==> src/rtl/ahb_apb_bridge_pkg.sv <==
// Shared types and constants for the AHB-Lite to APB3 bridge.
package ahb_apb_bridge_pkg;

   typedef enum logic [2:0] {
      ST_IDLE,
      ST_LATCH,
      ST_SETUP,
      ST_ACCESS,
      ST_ERR1,
      ST_ERR2
   } state_t;

   localparam logic [1:0] HTRANS_IDLE   = 2'b00;
   localparam logic [1:0] HTRANS_BUSY   = 2'b01;
   localparam logic [1:0] HTRANS_NONSEQ = 2'b10;
   localparam logic [1:0] HTRANS_SEQ    = 2'b11;

   localparam logic HRESP_OKAY  = 1'b0;
   localparam logic HRESP_ERROR = 1'b1;

   function automatic int unsigned clog2(input int unsigned v);
      int unsigned r;
      r = 0;
      while ((64'd1 << r) < 64'(v))
         r++;
      return r;
   endfunction

   // Width of a field that must hold at least one bit.
   function automatic int unsigned min1_clog2(input int unsigned v);
      return (clog2(v) < 1) ? 1 : clog2(v);
   endfunction

endpackage

==> src/rtl/ahb_apb_bridge_gen_apb_slot_decode.sv <==
// Combinational HADDR slot decoder: one-hot select plus unmapped flag.
module apb_slot_decode
   import ahb_apb_bridge_pkg::*;
#(
   parameter int unsigned ADDR_WIDTH = 32,
   parameter int unsigned NUM_SLOTS  = 16,
   parameter int unsigned SLOT_LSB   = 24
) (
   input  logic [ADDR_WIDTH-1:0] addr,
   output logic [NUM_SLOTS-1:0]  sel,
   output logic                  unmapped
);

   localparam int unsigned SEL_W = min1_clog2(NUM_SLOTS);

   logic [SEL_W-1:0] idx;
   logic             unused_addr;

   assign idx         = addr[SLOT_LSB+SEL_W-1:SLOT_LSB];
   assign unused_addr = ^addr;

   always_comb begin
      sel      = '0;
      unmapped = (32'(idx) >= NUM_SLOTS);
      for (int unsigned i = 0; i < NUM_SLOTS; i++)
         sel[i] = (32'(idx) == i);
   end

endmodule

==> src/rtl/ahb_apb_bridge_gen.sv <==
// AHB-Lite slave to APB3 master bridge with wait states, slave errors,
// unmapped-slot detection and an ACCESS-phase timeout.
module ahb_apb_bridge_gen
   import ahb_apb_bridge_pkg::*;
#(
   parameter int unsigned ADDR_WIDTH     = 32,
   parameter int unsigned DATA_WIDTH     = 32,
   parameter int unsigned NUM_SLOTS      = 16,
   parameter int unsigned SLOT_LSB       = 24,
   parameter int unsigned TIMEOUT_CYCLES = 256
) (
   input  logic                  HCLK,
   input  logic                  HRESET,
   input  logic                  HSEL,
   input  logic [ADDR_WIDTH-1:0] HADDR,
   input  logic                  HWRITE,
   input  logic [1:0]            HTRANS,
   input  logic [2:0]            HSIZE,
   input  logic [DATA_WIDTH-1:0] HWDATA,
   input  logic                  HREADYIN,
   output logic                  HREADYOUT,
   output logic                  HRESP,
   output logic [DATA_WIDTH-1:0] HRDATA,
   output logic [NUM_SLOTS-1:0]  PSEL,
   output logic [ADDR_WIDTH-1:0] PADDR,
   output logic                  PWRITE,
   output logic                  PENABLE,
   output logic [DATA_WIDTH-1:0] PWDATA,
   input  logic [DATA_WIDTH-1:0] PRDATA,
   input  logic                  PREADY,
   input  logic                  PSLVERR,
   output logic                  ERR_SLV,
   output logic                  ERR_TMO
);

   localparam int unsigned TMO_W = min1_clog2(TIMEOUT_CYCLES + 1);
   localparam logic [TMO_W-1:0] TMO_LAST =
      (TIMEOUT_CYCLES == 0) ? '0 : TMO_W'(TIMEOUT_CYCLES - 1);

   state_t                  state;
   logic [ADDR_WIDTH-1:0]   addr_q;
   logic                    write_q;
   logic [2:0]              hsize_q;
   logic [NUM_SLOTS-1:0]    slot_q;
   logic [TMO_W-1:0]        tmo_cnt;
   logic [NUM_SLOTS-1:0]    dec_sel;
   logic                    dec_unmapped;
   logic                    accept;
   logic                    unused_hsize;

   apb_slot_decode #(
      .ADDR_WIDTH (ADDR_WIDTH),
      .NUM_SLOTS  (NUM_SLOTS),
      .SLOT_LSB   (SLOT_LSB)
   ) u_decode (
      .addr     (HADDR),
      .sel      (dec_sel),
      .unmapped (dec_unmapped)
   );

   assign accept       = HSEL & HREADYIN & HTRANS[1];
   assign unused_hsize = ^hsize_q;

   always_ff @(posedge HCLK or posedge HRESET) begin
      if (HRESET) begin
         state     <= ST_IDLE;
         HREADYOUT <= 1'b1;
         HRESP     <= HRESP_OKAY;
         HRDATA    <= '0;
         PSEL      <= '0;
         PENABLE   <= 1'b0;
         PWRITE    <= 1'b0;
         PADDR     <= '0;
         PWDATA    <= '0;
         ERR_SLV   <= 1'b0;
         ERR_TMO   <= 1'b0;
         tmo_cnt   <= '0;
         addr_q    <= '0;
         write_q   <= 1'b0;
         hsize_q   <= '0;
         slot_q    <= '0;
      end else begin
         ERR_SLV <= 1'b0;
         ERR_TMO <= 1'b0;
         unique case (state)
            // ERR2 doubles as an idle slot: its final cycle may take a new address phase.
            ST_IDLE, ST_ERR2: begin
               if (accept) begin
                  addr_q    <= HADDR;
                  write_q   <= HWRITE;
                  hsize_q   <= HSIZE;
                  slot_q    <= dec_sel;
                  HREADYOUT <= 1'b0;
                  if (dec_unmapped) begin
                     state   <= ST_ERR1;
                     HRESP   <= HRESP_ERROR;
                     ERR_SLV <= 1'b1;
                  end else begin
                     state   <= ST_LATCH;
                     HRESP   <= HRESP_OKAY;
                  end
               end else begin
                  state     <= ST_IDLE;
                  HREADYOUT <= 1'b1;
                  HRESP     <= HRESP_OKAY;
               end
            end
            ST_LATCH: begin
               if (write_q)
                  PWDATA <= HWDATA;
               PSEL    <= slot_q;
               PADDR   <= addr_q;
               PWRITE  <= write_q;
               tmo_cnt <= '0;
               state   <= ST_SETUP;
            end
            ST_SETUP: begin
               PENABLE <= 1'b1;
               state   <= ST_ACCESS;
            end
            ST_ACCESS: begin
               tmo_cnt <= tmo_cnt + TMO_W'(1);
               if (PREADY) begin
                  PSEL    <= '0;
                  PENABLE <= 1'b0;
                  if (PSLVERR) begin
                     ERR_SLV <= 1'b1;
                     HRESP   <= HRESP_ERROR;
                     state   <= ST_ERR1;
                  end else begin
                     if (!PWRITE)
                        HRDATA <= PRDATA;
                     HREADYOUT <= 1'b1;
                     state     <= ST_IDLE;
                  end
               end else if (TIMEOUT_CYCLES != 0 && tmo_cnt == TMO_LAST) begin
                  PSEL    <= '0;
                  PENABLE <= 1'b0;
                  ERR_TMO <= 1'b1;
                  HRESP   <= HRESP_ERROR;
                  state   <= ST_ERR1;
               end
            end
            ST_ERR1: begin
               HRESP     <= HRESP_ERROR;
               HREADYOUT <= 1'b1;
               state     <= ST_ERR2;
            end
            default: state <= ST_IDLE;
         endcase
      end
   end

endmodule

==> config.mk <==
export PLATFORM = asap7
export DESIGN_NAME = ahb_apb_bridge_gen
export DESIGN_NICKNAME = d
export VERILOG_FILES = /design/src/rtl/ahb_apb_bridge_pkg.sv /design/src/rtl/ahb_apb_bridge_gen_apb_slot_decode.sv /design/src/rtl/ahb_apb_bridge_gen.sv
export SDC_FILE = /design/constraint.sdc
export NUM_CORES = 1
export LEC_CHECK = 0
export BUFFER_PORTS_ARGS = -buffer_cell BUFx2_ASAP7_75t_R
export CELL_PAD_IN_SITES_DETAIL_PLACEMENT = 2
export CELL_PAD_IN_SITES_GLOBAL_PLACEMENT = 2
export CORE_MARGIN = 2
export CORE_UTILIZATION = 36
export CORNER = BC
export DETAILED_ROUTE_END_ITERATION = 8
export PLACE_DENSITY = 0.79
export SLEW_MARGIN = 30
export SYNTH_ARGS = -nofsm -noshare
export SYNTH_HDL_FRONTEND = slang
export SYNTH_SLANG_ARGS = --single-unit
export TNS_END_PERCENT = 5
==> constraint.sdc <==
# times in ps, capacitances in fF
create_clock -name HCLK -period 650 [get_ports HCLK]
set_clock_uncertainty 5 [all_clocks]
set_input_delay 97.5 -clock HCLK [delete_from_list [all_inputs] [get_ports HCLK]]
set_output_delay 97.5 -clock HCLK [all_outputs]
set_load 2 [all_outputs]
==> out/qor.yml, run 1 <==
cap_violations: 0
rrSetupSlack_ps: 318
grt_overflow_total: 0
die_area_um2: 480
path_clk_slew_ps: 16
hold_violations: 0
period_share_pct: 51.0
num_rows: 65
cts_tree: "built"
rsz0062_at_grt: "no"
layout_min_cycle_time_ps: 332
synth_compound_area_share_pct: 20.4
max-vdd-ir-drop_mv: 2.60
power_uw: 1920
clock_path_buffers: 2
cp_data_required_time_ps: 693
p_leak_uw: 0.0690
ant_nets: 0
gp_congestion: 0.549
numCtsBuffers: 17
layout_common_cells: "BUFx2 (223), DFFASRHQNx1 (179), TIEHIx1 (179)"
final_layout_size_suffix_gt1_share_pct: 36.6
min_path_type: "primary input to async pin"
cts_setup_buffers: 0
worstPathMaxFanout: 51
cts_hold_buffers: 0
postLayoutCoreUtil_pct: 46.9
drc: 0
slew_headroom_pct: 40.4
die_h_um: 21.9
die_x_um: 21.9
vias: 7953
core_region_area_um2: 313
m3WireLength_um: 1230
finalSetupViolCount: 0
cts-root-buf: "BUFx4"
drtPass1Iterations: 4
fin_setup_tns_ps: 0
cp.arrival_ps: 375
outcome: "finished clean"
nNetsFinal: 1231
grt_pass1_vias: 7556
instances_no_fill: 1263
yosysTopAreaCell: "DFFASRHQNx1"
wl_per_cell_um: 2.33
syn_area_um2: 115
synth-seq-cells: 179
io_pins: 226
io_buffers: 221
layout_commonest_cell: "BUFx2"
fmax_ghz: 3.02
initial_core_util_pct: 36.9
synth_adder_area_share_pct: 0
synth_top_cell_area_share_pct: 58.8
grt_start_max_net_pins: 79
grt_util_all_layers_pct: 7.31
grt_pass1_wl_um: 4440
wl_um: 2940
yosysWarnings: 1
place_inst: 1230
area_growth_pct: 27.2
async_reset_ff_share_pct: 100
via_per_inst: 6.30
yosys-top-cells-area: "DFFASRHQNx1 (59%), OA21x2 (12%), NAND2x1 (8.3%)"
end_kind: "flip-flop"
maxSlewViolCount: 0
ys_types: 33
crit_type: "flip-flop to flip-flop"
synth_seq_area_share_pct: 58.8
cts_resized: 0
p_per_area_nw_per_um2: 13100
dr.first_iter.drc_count: 231
synth_ff_type: "DFFASRHQNx1"
synth.avg_cell_area_um2: 0.156
cts_max_level: 4
place_hpwl_um: 2220
tightest_slew_ps: 191
synth_comb_area_leader: "compound AO/OA/AOI/OAI gates"
synth_xor_area_share_pct: 0.278
worstSetupStartpointType: "flip-flop"
wl_m4_um: 410
synth_cells: 738
clock-sinks: 179
fin_hold_ws_ps: 28.1
insertion_delay_ps: 63
synthSimpleGateAreaFrac_pct: 12.4
m2_length_um: 1170
n_antenna_cell: 0
metal layers:
metal	vias up	global-route usage, %	share of wire (%)
M1	2943	-	-
M2	4464	16.0	40
M3	443	12.7	42
M4	99	5.18	14
M5	4	2.47	4.4
M6	0	0	0
M7	-	0	0
kinds of logic after synthesis:
kind of cell              after synthesis
and+or+nand+nor                       157
xor gates and xnor gates                2
AOI/OAI and AO/OA                     224
buffers and inverters                 175
other                                   1
DFF                                   179
state kept, by name, summed over array words and instances (netlist names), 3 cells and up:
signal	count
HRDATA	32
PADDR	32
PSEL	16
PWDATA	32
addr_q	32
slot_q	16
state	3
tmo_cnt	9
worst paths after layout:
path / from / to / depth (start not counted)
hold reg to reg: slot_q[13]$_DFFE_PP0P_ / PSEL[13]$_DFFE_PP0P_ / 1
setup / recovery: state[2]$_DFFE_PP0P_ / write_q$_DFFE_PP0P_ / 5
min in group HCLK: slot_q[13]$_DFFE_PP0P_ / PSEL[13]$_DFFE_PP0P_ / 1
hold / removal: HRESET / HRDATA[25]$_DFFE_PP0P_ / 2
max in group asynchronous: HRESET / PWDATA[25]$_DFFE_PP0P_ / 5
setup reg to reg: state[2]$_DFFE_PP0P_ / write_q$_DFFE_PP0P_ / 5
Yosys cell counts, drive strengths merged, types with 4 or more instances:
cell type  count
AND3           6
NOR2           5
INV          130
OR4           11
OR3           17
AO32           4
NAND2        110
DFFASRHQN    179
AO21          40
OAI21         23
BUF           45
OA21         135
OAI22         16
per-stage QoR:
stage / setup WS (ps) / instance area [µm²]
floorplan: 83.5 / 123
global placement: 258 / 140
detailed placement: 257 / 141
CTS: 254 / 146
global route: 304 / 147
finish: 318 / 147
layout make-up:
cell class              instances  area (µm²)
fillers                      2008         166
flip-flops and latches        179        67.9
multi-input cells             383        38.2
repair buffers                233        18.9
tie cells                     179        7.83
inverters                     130        5.77
clock buffers                  21        3.86
well taps                     130        3.79
clock inverters                 8       0.685
critical path, stage by stage (launching register included):
cell and delay [ps]:
DFFASRHQNx1 72, XOR2x2 37, OR3x2 73, BUFx3 56
NAND2x1 18, OA21x2 18
power by group:
part | switching [µW] | total (µW) | leakage [µW] | internal, µW
registers | 126 | 783 | 0.0209 | 657
logic | 393 | 810 | 0.0439 | 417
clock network | 157 | 327 | 0.00410 | 170
total | 675 | 1920 | 0.0690 | 1240
No activity file was read; power rests on OpenSTA's default activity.
==> run 2: changes to the inputs <==
--- a/config.mk
+++ b/config.mk
@@ -5,14 +5,15 @@
 export SDC_FILE = /design/constraint.sdc
 export NUM_CORES = 1
 export LEC_CHECK = 0
+export ABC_AREA = 1
 export BUFFER_PORTS_ARGS = -buffer_cell BUFx2_ASAP7_75t_R
 export CELL_PAD_IN_SITES_DETAIL_PLACEMENT = 2
 export CELL_PAD_IN_SITES_GLOBAL_PLACEMENT = 2
 export CORE_MARGIN = 2
-export CORE_UTILIZATION = 36
+export CORE_UTILIZATION = 32
 export CORNER = BC
 export DETAILED_ROUTE_END_ITERATION = 8
-export PLACE_DENSITY = 0.79
+export PLACE_DENSITY = 0.75
 export SLEW_MARGIN = 30
 export SYNTH_ARGS = -nofsm -noshare
 export SYNTH_HDL_FRONTEND = slang
==> constraint.sdc (replaced) <==
# times in ps, capacitances in fF
create_clock -name HCLK -period 290 [get_ports HCLK]
set_clock_uncertainty 5 [all_clocks]
set_input_delay 43.5 -clock HCLK [delete_from_list [all_inputs] [get_ports HCLK]]
set_output_delay 43.5 -clock HCLK [all_outputs]
set_load 2 [all_outputs]
==> out/qor.yml, run 2 <==
rrSetupSlack_ps: 37
period_share_pct: 87.2
cts_tree: "built"
p_per_area_nw_per_um2: 29700
clock_path_buffers: 2
ys_types: 26
grt_pass1_wl_um: 5250
die_x_um: 23.2
synth.most_common_cell: "DFFASRHQNx1"
worstPathMaxFanout: 21
synth-seq-cells: 179
m2_length_um: 1340
synth_cells: 787
drc: 0
intPower_uw: 2990
p_leak_uw: 0.0724
final_layout_size_suffix_gt1_share_pct: 36.1
async_reset_ff_share_pct: 100
crit_buf_inv: 2
syn_area_um2: 119
insertion_delay_ps: 64
ys_top_cells_by_count: "DFFASRHQNx1 (179), INVx1 (134), AO21x1 (126)"
cts_hold_buffers: 163
worst_r2r_path_depth: 6
n_antenna_cell: 0
num_rows: 70
cp_cell_sequence: "INVx3, NOR3x2, NAND2x2, INVx2, NAND2x1, OAI21x1"
dr.first_iter.drc_count: 194
path_clk_slew_ps: 15
maxSlewViolCount: 0
max-vdd-ir-drop_mv: 6.09
nNetsFinal: 1454
m3WireLength_um: 1630
wl_m4_um: 338
end_kind: "flip-flop"
grt_pass1_vias: 9082
cpLargestDelayFamily: "simple AND/OR/NAND/NOR gates"
yosysTopAreaCell: "DFFASRHQNx1"
gp_congestion: 0.550
die_area_um2: 540
p_comb_share_pct: 45.8
cts_resized: 0
power_frac_clock_pct: 17.1
layout_commonest_cell: "BUFx2"
outcome: "finished clean"
cts-root-buf: "BUFx4"
via_per_inst: 6.11
drtPass1Iterations: 3
layout_common_cells: "BUFx2 (386), DFFASRHQNx1 (179), TIEHIx1 (179)"
critPathLaunch: "state[1]$_DFFE_PP0P_"
yosys-top-cells-area: "DFFASRHQNx1 (57%), AO21x1 (9.3%), NOR2x1 (5.8%)"
grt_overflow_total: 0
slew_headroom_pct: 36.6
wl_um: 3420
synth_ff_type: "DFFASRHQNx1"
fmax_ghz: 3.95
fin_setup_tns_ps: 0
ant_nets: 0
layout_min_cycle_time_ps: 253
cap_violations: 0
yosysWarnings: 1
place_hpwl_um: 2320
min_path_type: "primary input to async pin"
wl_per_cell_um: 2.28
io_buffers: 221
io_pins: 226
initial_core_util_pct: 32.7
hold_violations: 0
finalSetupViolCount: 0
numCtsBuffers: 17
filler_cell_count: 2415
synth_top_cell_area_share_pct: 57.3
grt_util_all_layers_pct: 7.70
p_sw_share_pct: 38.1
synth.avg_cell_area_um2: 0.151
synth_seq_area_share_pct: 57.3
die_h_um: 23.2
cp_data_required_time_ps: 341
clock-sinks: 179
worst_slack_ps: 37.1
cp_slowest_cell: "DFFASRHQNx1"
cts_max_level: 4
core_region_area_um2: 362
p_switching_uw: 1840
r2r_end: "slot_q[8]$_DFFE_PP0P_"
area_growth_pct: 37.2
r2r_start: "state[1]$_DFFE_PP0P_"
cp.arrival_ps: 304
post-place-ws_ps: 41.9
seqPwrFrac_pct: 37.1
rsz0062_at_grt: "no"
tightest_slew_ps: 203
vias: 9147
cts_setup_buffers: 0
grt_start_max_net_pins: 67
worstSetupStartpointType: "flip-flop"
slowest_delay_ps: 63
crit_type: "flip-flop to flip-flop"
-- run 2: changes by cell type after synthesis, moves of 14 or more --
cell	delta
NAND2x1	-53
OAI22x1	-14
OAI21x1	+32
OR3x1	-15
AO21x1	+86
NOR2x1	+73
OA21x2	-100
AND3x1	+36
-- run 2: worst max-delay path by stage --
| stage | endpoint | depth (start not counted) |
|---|---|---|
| after floorplan | HREADYOUT$_DFFE_PP1P_ | 1 |
| after global placement | slot_q[4]$_DFFE_PP0P_ | 6 |
| after detailed placement | slot_q[4]$_DFFE_PP0P_ | 6 |
| after CTS | slot_q[3]$_DFFE_PP0P_ | 6 |
| after global routing | slot_q[8]$_DFFE_PP0P_ | 6 |
| final | slot_q[8]$_DFFE_PP0P_ | 6 |
-- run 2: tightest hold or removal path: cells and delay by family --
kind                   cells  cell delay [ps]
buffers and inverters      4               54
-- run 2: cell type report --
cell class              count  area (µm²)  area share [%]
repair buffers            408        30.5            18.8
well taps                 140        4.08            2.51
inverters                 137        6.11            3.76
multi-input cells         424        40.8            25.1
clock buffers              23        4.61            2.83
flip-flops and latches    179        67.9            41.7
tie cells                 179        7.83            4.82
clock inverters             8       0.729           0.448
-- run 2: cells by family (layout without fill, tap and decap cells) --
| group | count (synthesis) | in the layout | synth area share, % |
|---|---|---|---|
| compound gates | 225 | 225 | 18.7 |
| xor+xnor | 1 | 1 | 0.135 |
| buf+inv | 183 | 576 | 8.32 |
| flops | 179 | 179 | 57.3 |
| other cells | 1 | 179 | 0.0369 |
| simple gates | 198 | 198 | 15.6 |
-- run 2: routing by layer --
metal	share of wire, %	track usage [%]	vias to the layer above
M1	-	-	3421
M3	48	15.3	435
M5	3.3	1.82	0
M2	39	16.7	5171
M7	0	0	-
M6	0	0	0
M4	9.9	3.84	120
-- run 2: metrics by stage --
| step | total power [µW] | util, % | instances | hold WS, ps | instance area (µm²) |
|---|---|---|---|---|---|
| 2_1_floorplan | 3400 | - | 965 | 31.8 | 126 |
| 3_3_place_gp | 3940 | 40.1 | 1303 | 33.0 | 145 |
| 3_5_place_dp | 3970 | 40.1 | 1303 | 33.3 | 145 |
| 4_1_cts | 4850 | 44.8 | 1497 | 0.302 | 162 |
| 5_1_grt | 5030 | 44.9 | 1498 | 0.464 | 163 |
| 6_report | 4830 | 44.9 | 1498 | 2.61 | 163 |
-- run 2: power groups by stage --
stage	Clock (µW)	Sequential [µW]	Combinational (µW)
after floorplan	0	1790	1600
after global placement	0	1810	2130
after detailed placement	0	1820	2150
after CTS	844	1790	2210
after global routing	872	1820	2340
final	826	1790	2210
==> run 3: changes to the inputs <==
--- a/config.mk
+++ b/config.mk
@@ -9,11 +9,12 @@
 export BUFFER_PORTS_ARGS = -buffer_cell BUFx2_ASAP7_75t_R
 export CELL_PAD_IN_SITES_DETAIL_PLACEMENT = 2
 export CELL_PAD_IN_SITES_GLOBAL_PLACEMENT = 2
+export CORE_ASPECT_RATIO = 0.7
 export CORE_MARGIN = 2
-export CORE_UTILIZATION = 32
+export CORE_UTILIZATION = 28
 export CORNER = BC
 export DETAILED_ROUTE_END_ITERATION = 8
-export PLACE_DENSITY = 0.75
+export PLACE_DENSITY = 0.67
 export SLEW_MARGIN = 30
 export SYNTH_ARGS = -nofsm -noshare
 export SYNTH_HDL_FRONTEND = slang
==> out/qor.yml, run 3 (synthesis gave the netlist of run 2 again) <==
outcome: "finished clean"
final_layout_size_suffix_gt1_share_pct: 35.1
insertion_delay_ps: 61
grt_util_all_layers_pct: 6.74
initial_core_util_pct: 28.4
via_per_inst: 6.12
p_leak_uw: 0.0751
hold_violations: 0
slew_headroom_pct: 23.8
fmax_ghz: 3.77
cpLargestDelayFamily: "buffers and inverters"
post-place-ws_ps: 17.5
wl_um: 3380
nNetsFinal: 1433
cp_slowest_cell: "DFFASRHQNx1"
worstSetupStartpointType: "flip-flop"
io_buffers: 221
maxSlewViolCount: 0
end_kind: "flip-flop"
path_clk_slew_ps: 12
layout_commonest_cell: "BUFx2"
instances_no_fill: 1464
cp.arrival_ps: 304
cts_max_level: 4
rrSetupSlack_ps: 25
die_h_um: 21.2
crit_type: "flip-flop to flip-flop"
worstPathMaxFanout: 21
area_growth_pct: 37.6
cts_tree: "built"
min_path_type: "primary input to flip-flop"
drc: 0
cp.depth: 6
cp_cell_sequence: "INVx3, NOR3x2, NAND2x2, BUFx6f, BUFx3, OA21x2"
whs_path_depth: 3
cap_violations: 0
layout_common_cells: "BUFx2 (358), DFFASRHQNx1 (179), TIEHIx1 (179)"
die_area_um2: 606
drtPass1Iterations: 3
place_hpwl_um: 2340
fin_hold_ws_ps: 3.22
cp_data_required_time_ps: 329
clock-sinks: 179
period_share_pct: 91.5
dr.first_iter.drc_count: 168
worst_slack_ps: 24.8
vias: 8955
fin_setup_tns_ps: 0
num_rows: 63
rsz0062_at_grt: "no"
worst_r2r_path_depth: 6
cts-root-buf: "BUFx8"
tightest_slew_ps: 244
numCtsBuffers: 17
wl_per_cell_um: 2.31
layout_min_cycle_time_ps: 265
gp_congestion: 0.528
slowest_delay_ps: 63
finalSetupViolCount: 0
die_x_um: 28.6
grt_start_max_net_pins: 67
clock_path_buffers: 2
place_inst: 1290
ant_nets: 0
grt_overflow_total: 0
io_pins: 226
grt_pass1_vias: 8823
p_per_area_nw_per_um2: 31200
crit_buf_inv: 3
n_antenna_cell: 0
grt_pass1_wl_um: 5150
core_region_area_um2: 417
max-vdd-ir-drop_mv: 9.86
run 3: cell types whose count changed in the layout (fill, tap and decap cells not counted), sizes merged:
cell / before / now
INV: 145 / 141
BUF: 431 / 415
run 3: what timing repair did:
| item | CTS | global route |
|---|---|---|
| hold buffers | 130 | 3 |
| resized for setup | 0 | 0 |
| hold endpoints to repair | 105 | 5 |
| setup buffers | 0 | 8 |
| endpoints found under the setup margin | 0 | 6 |
run 3: path summary, 6_finish.rpt:
kind                                       start                     end
setup / recovery            state[1]$_DFFE_PP0P_  addr_q[18]$_DFFE_PP0P_
hold / removal                        HWDATA[18]  PWDATA[18]$_DFFE_PP0P_
setup reg to reg            state[1]$_DFFE_PP0P_  addr_q[18]$_DFFE_PP0P_
hold reg to reg            slot_q[4]$_DFFE_PP0P_   slot_q[4]$_DFFE_PP0P_
max in group asynchronous                 HRESET   slot_q[0]$_DFFE_PP0P_
min in group asynchronous                 HRESET  HRDATA[13]$_DFFE_PP0P_
run 3: power by group:
| part | switching (µW) | total [µW] | leakage, µW | internal [µW] |
|---|---|---|---|---|
| combinational | 1210 | 2190 | 0.0474 | 987 |
| sequential | 252 | 1790 | 0.0204 | 1540 |
| clock | 397 | 1100 | 0.00734 | 706 |
| total | 1860 | 5090 | 0.0751 | 3230 |
run 3: layer usage:
metal / routed length (µm) / share of wire [%] / vias to the layer above / global-route usage [%]
M4: 317 / 9.4 / 136 / 3.61
M1: - / - / 3380 / -
M5: 146 / 4.3 / 2 / 1.99
M2: 1410 / 42 / 5050 / 15.3
M3: 1510 / 45 / 387 / 12.3
M7: 0 / 0 / - / 0
M6: 0 / 0 / 0 / 0
run 3: cell type report:
type | count | area [µm²]
clock buffer | 28 | 7.17
clock inverter | 4 | 0.365
fill | 2587 | 254
inverter | 137 | 6.11
multi-input combinational | 424 | 40.8
sequential | 179 | 67.9
tap | 126 | 3.67
tie | 179 | 7.83
timing repair buffer | 387 | 29.3
run 3: worst min-delay path: stages:
cell	delay, ps
BUFx2	11
BUFx2	12
AO21x1	14
run 3: through the flow:
stage	total power [µW]	util (%)	cell area, µm²
after floorplan	3400	-	126
after global placement	3930	34.7	145
after detailed placement	3960	34.7	145
after CTS	5110	38.8	162
after global routing	5300	39.1	163
final	5090	39.1	163
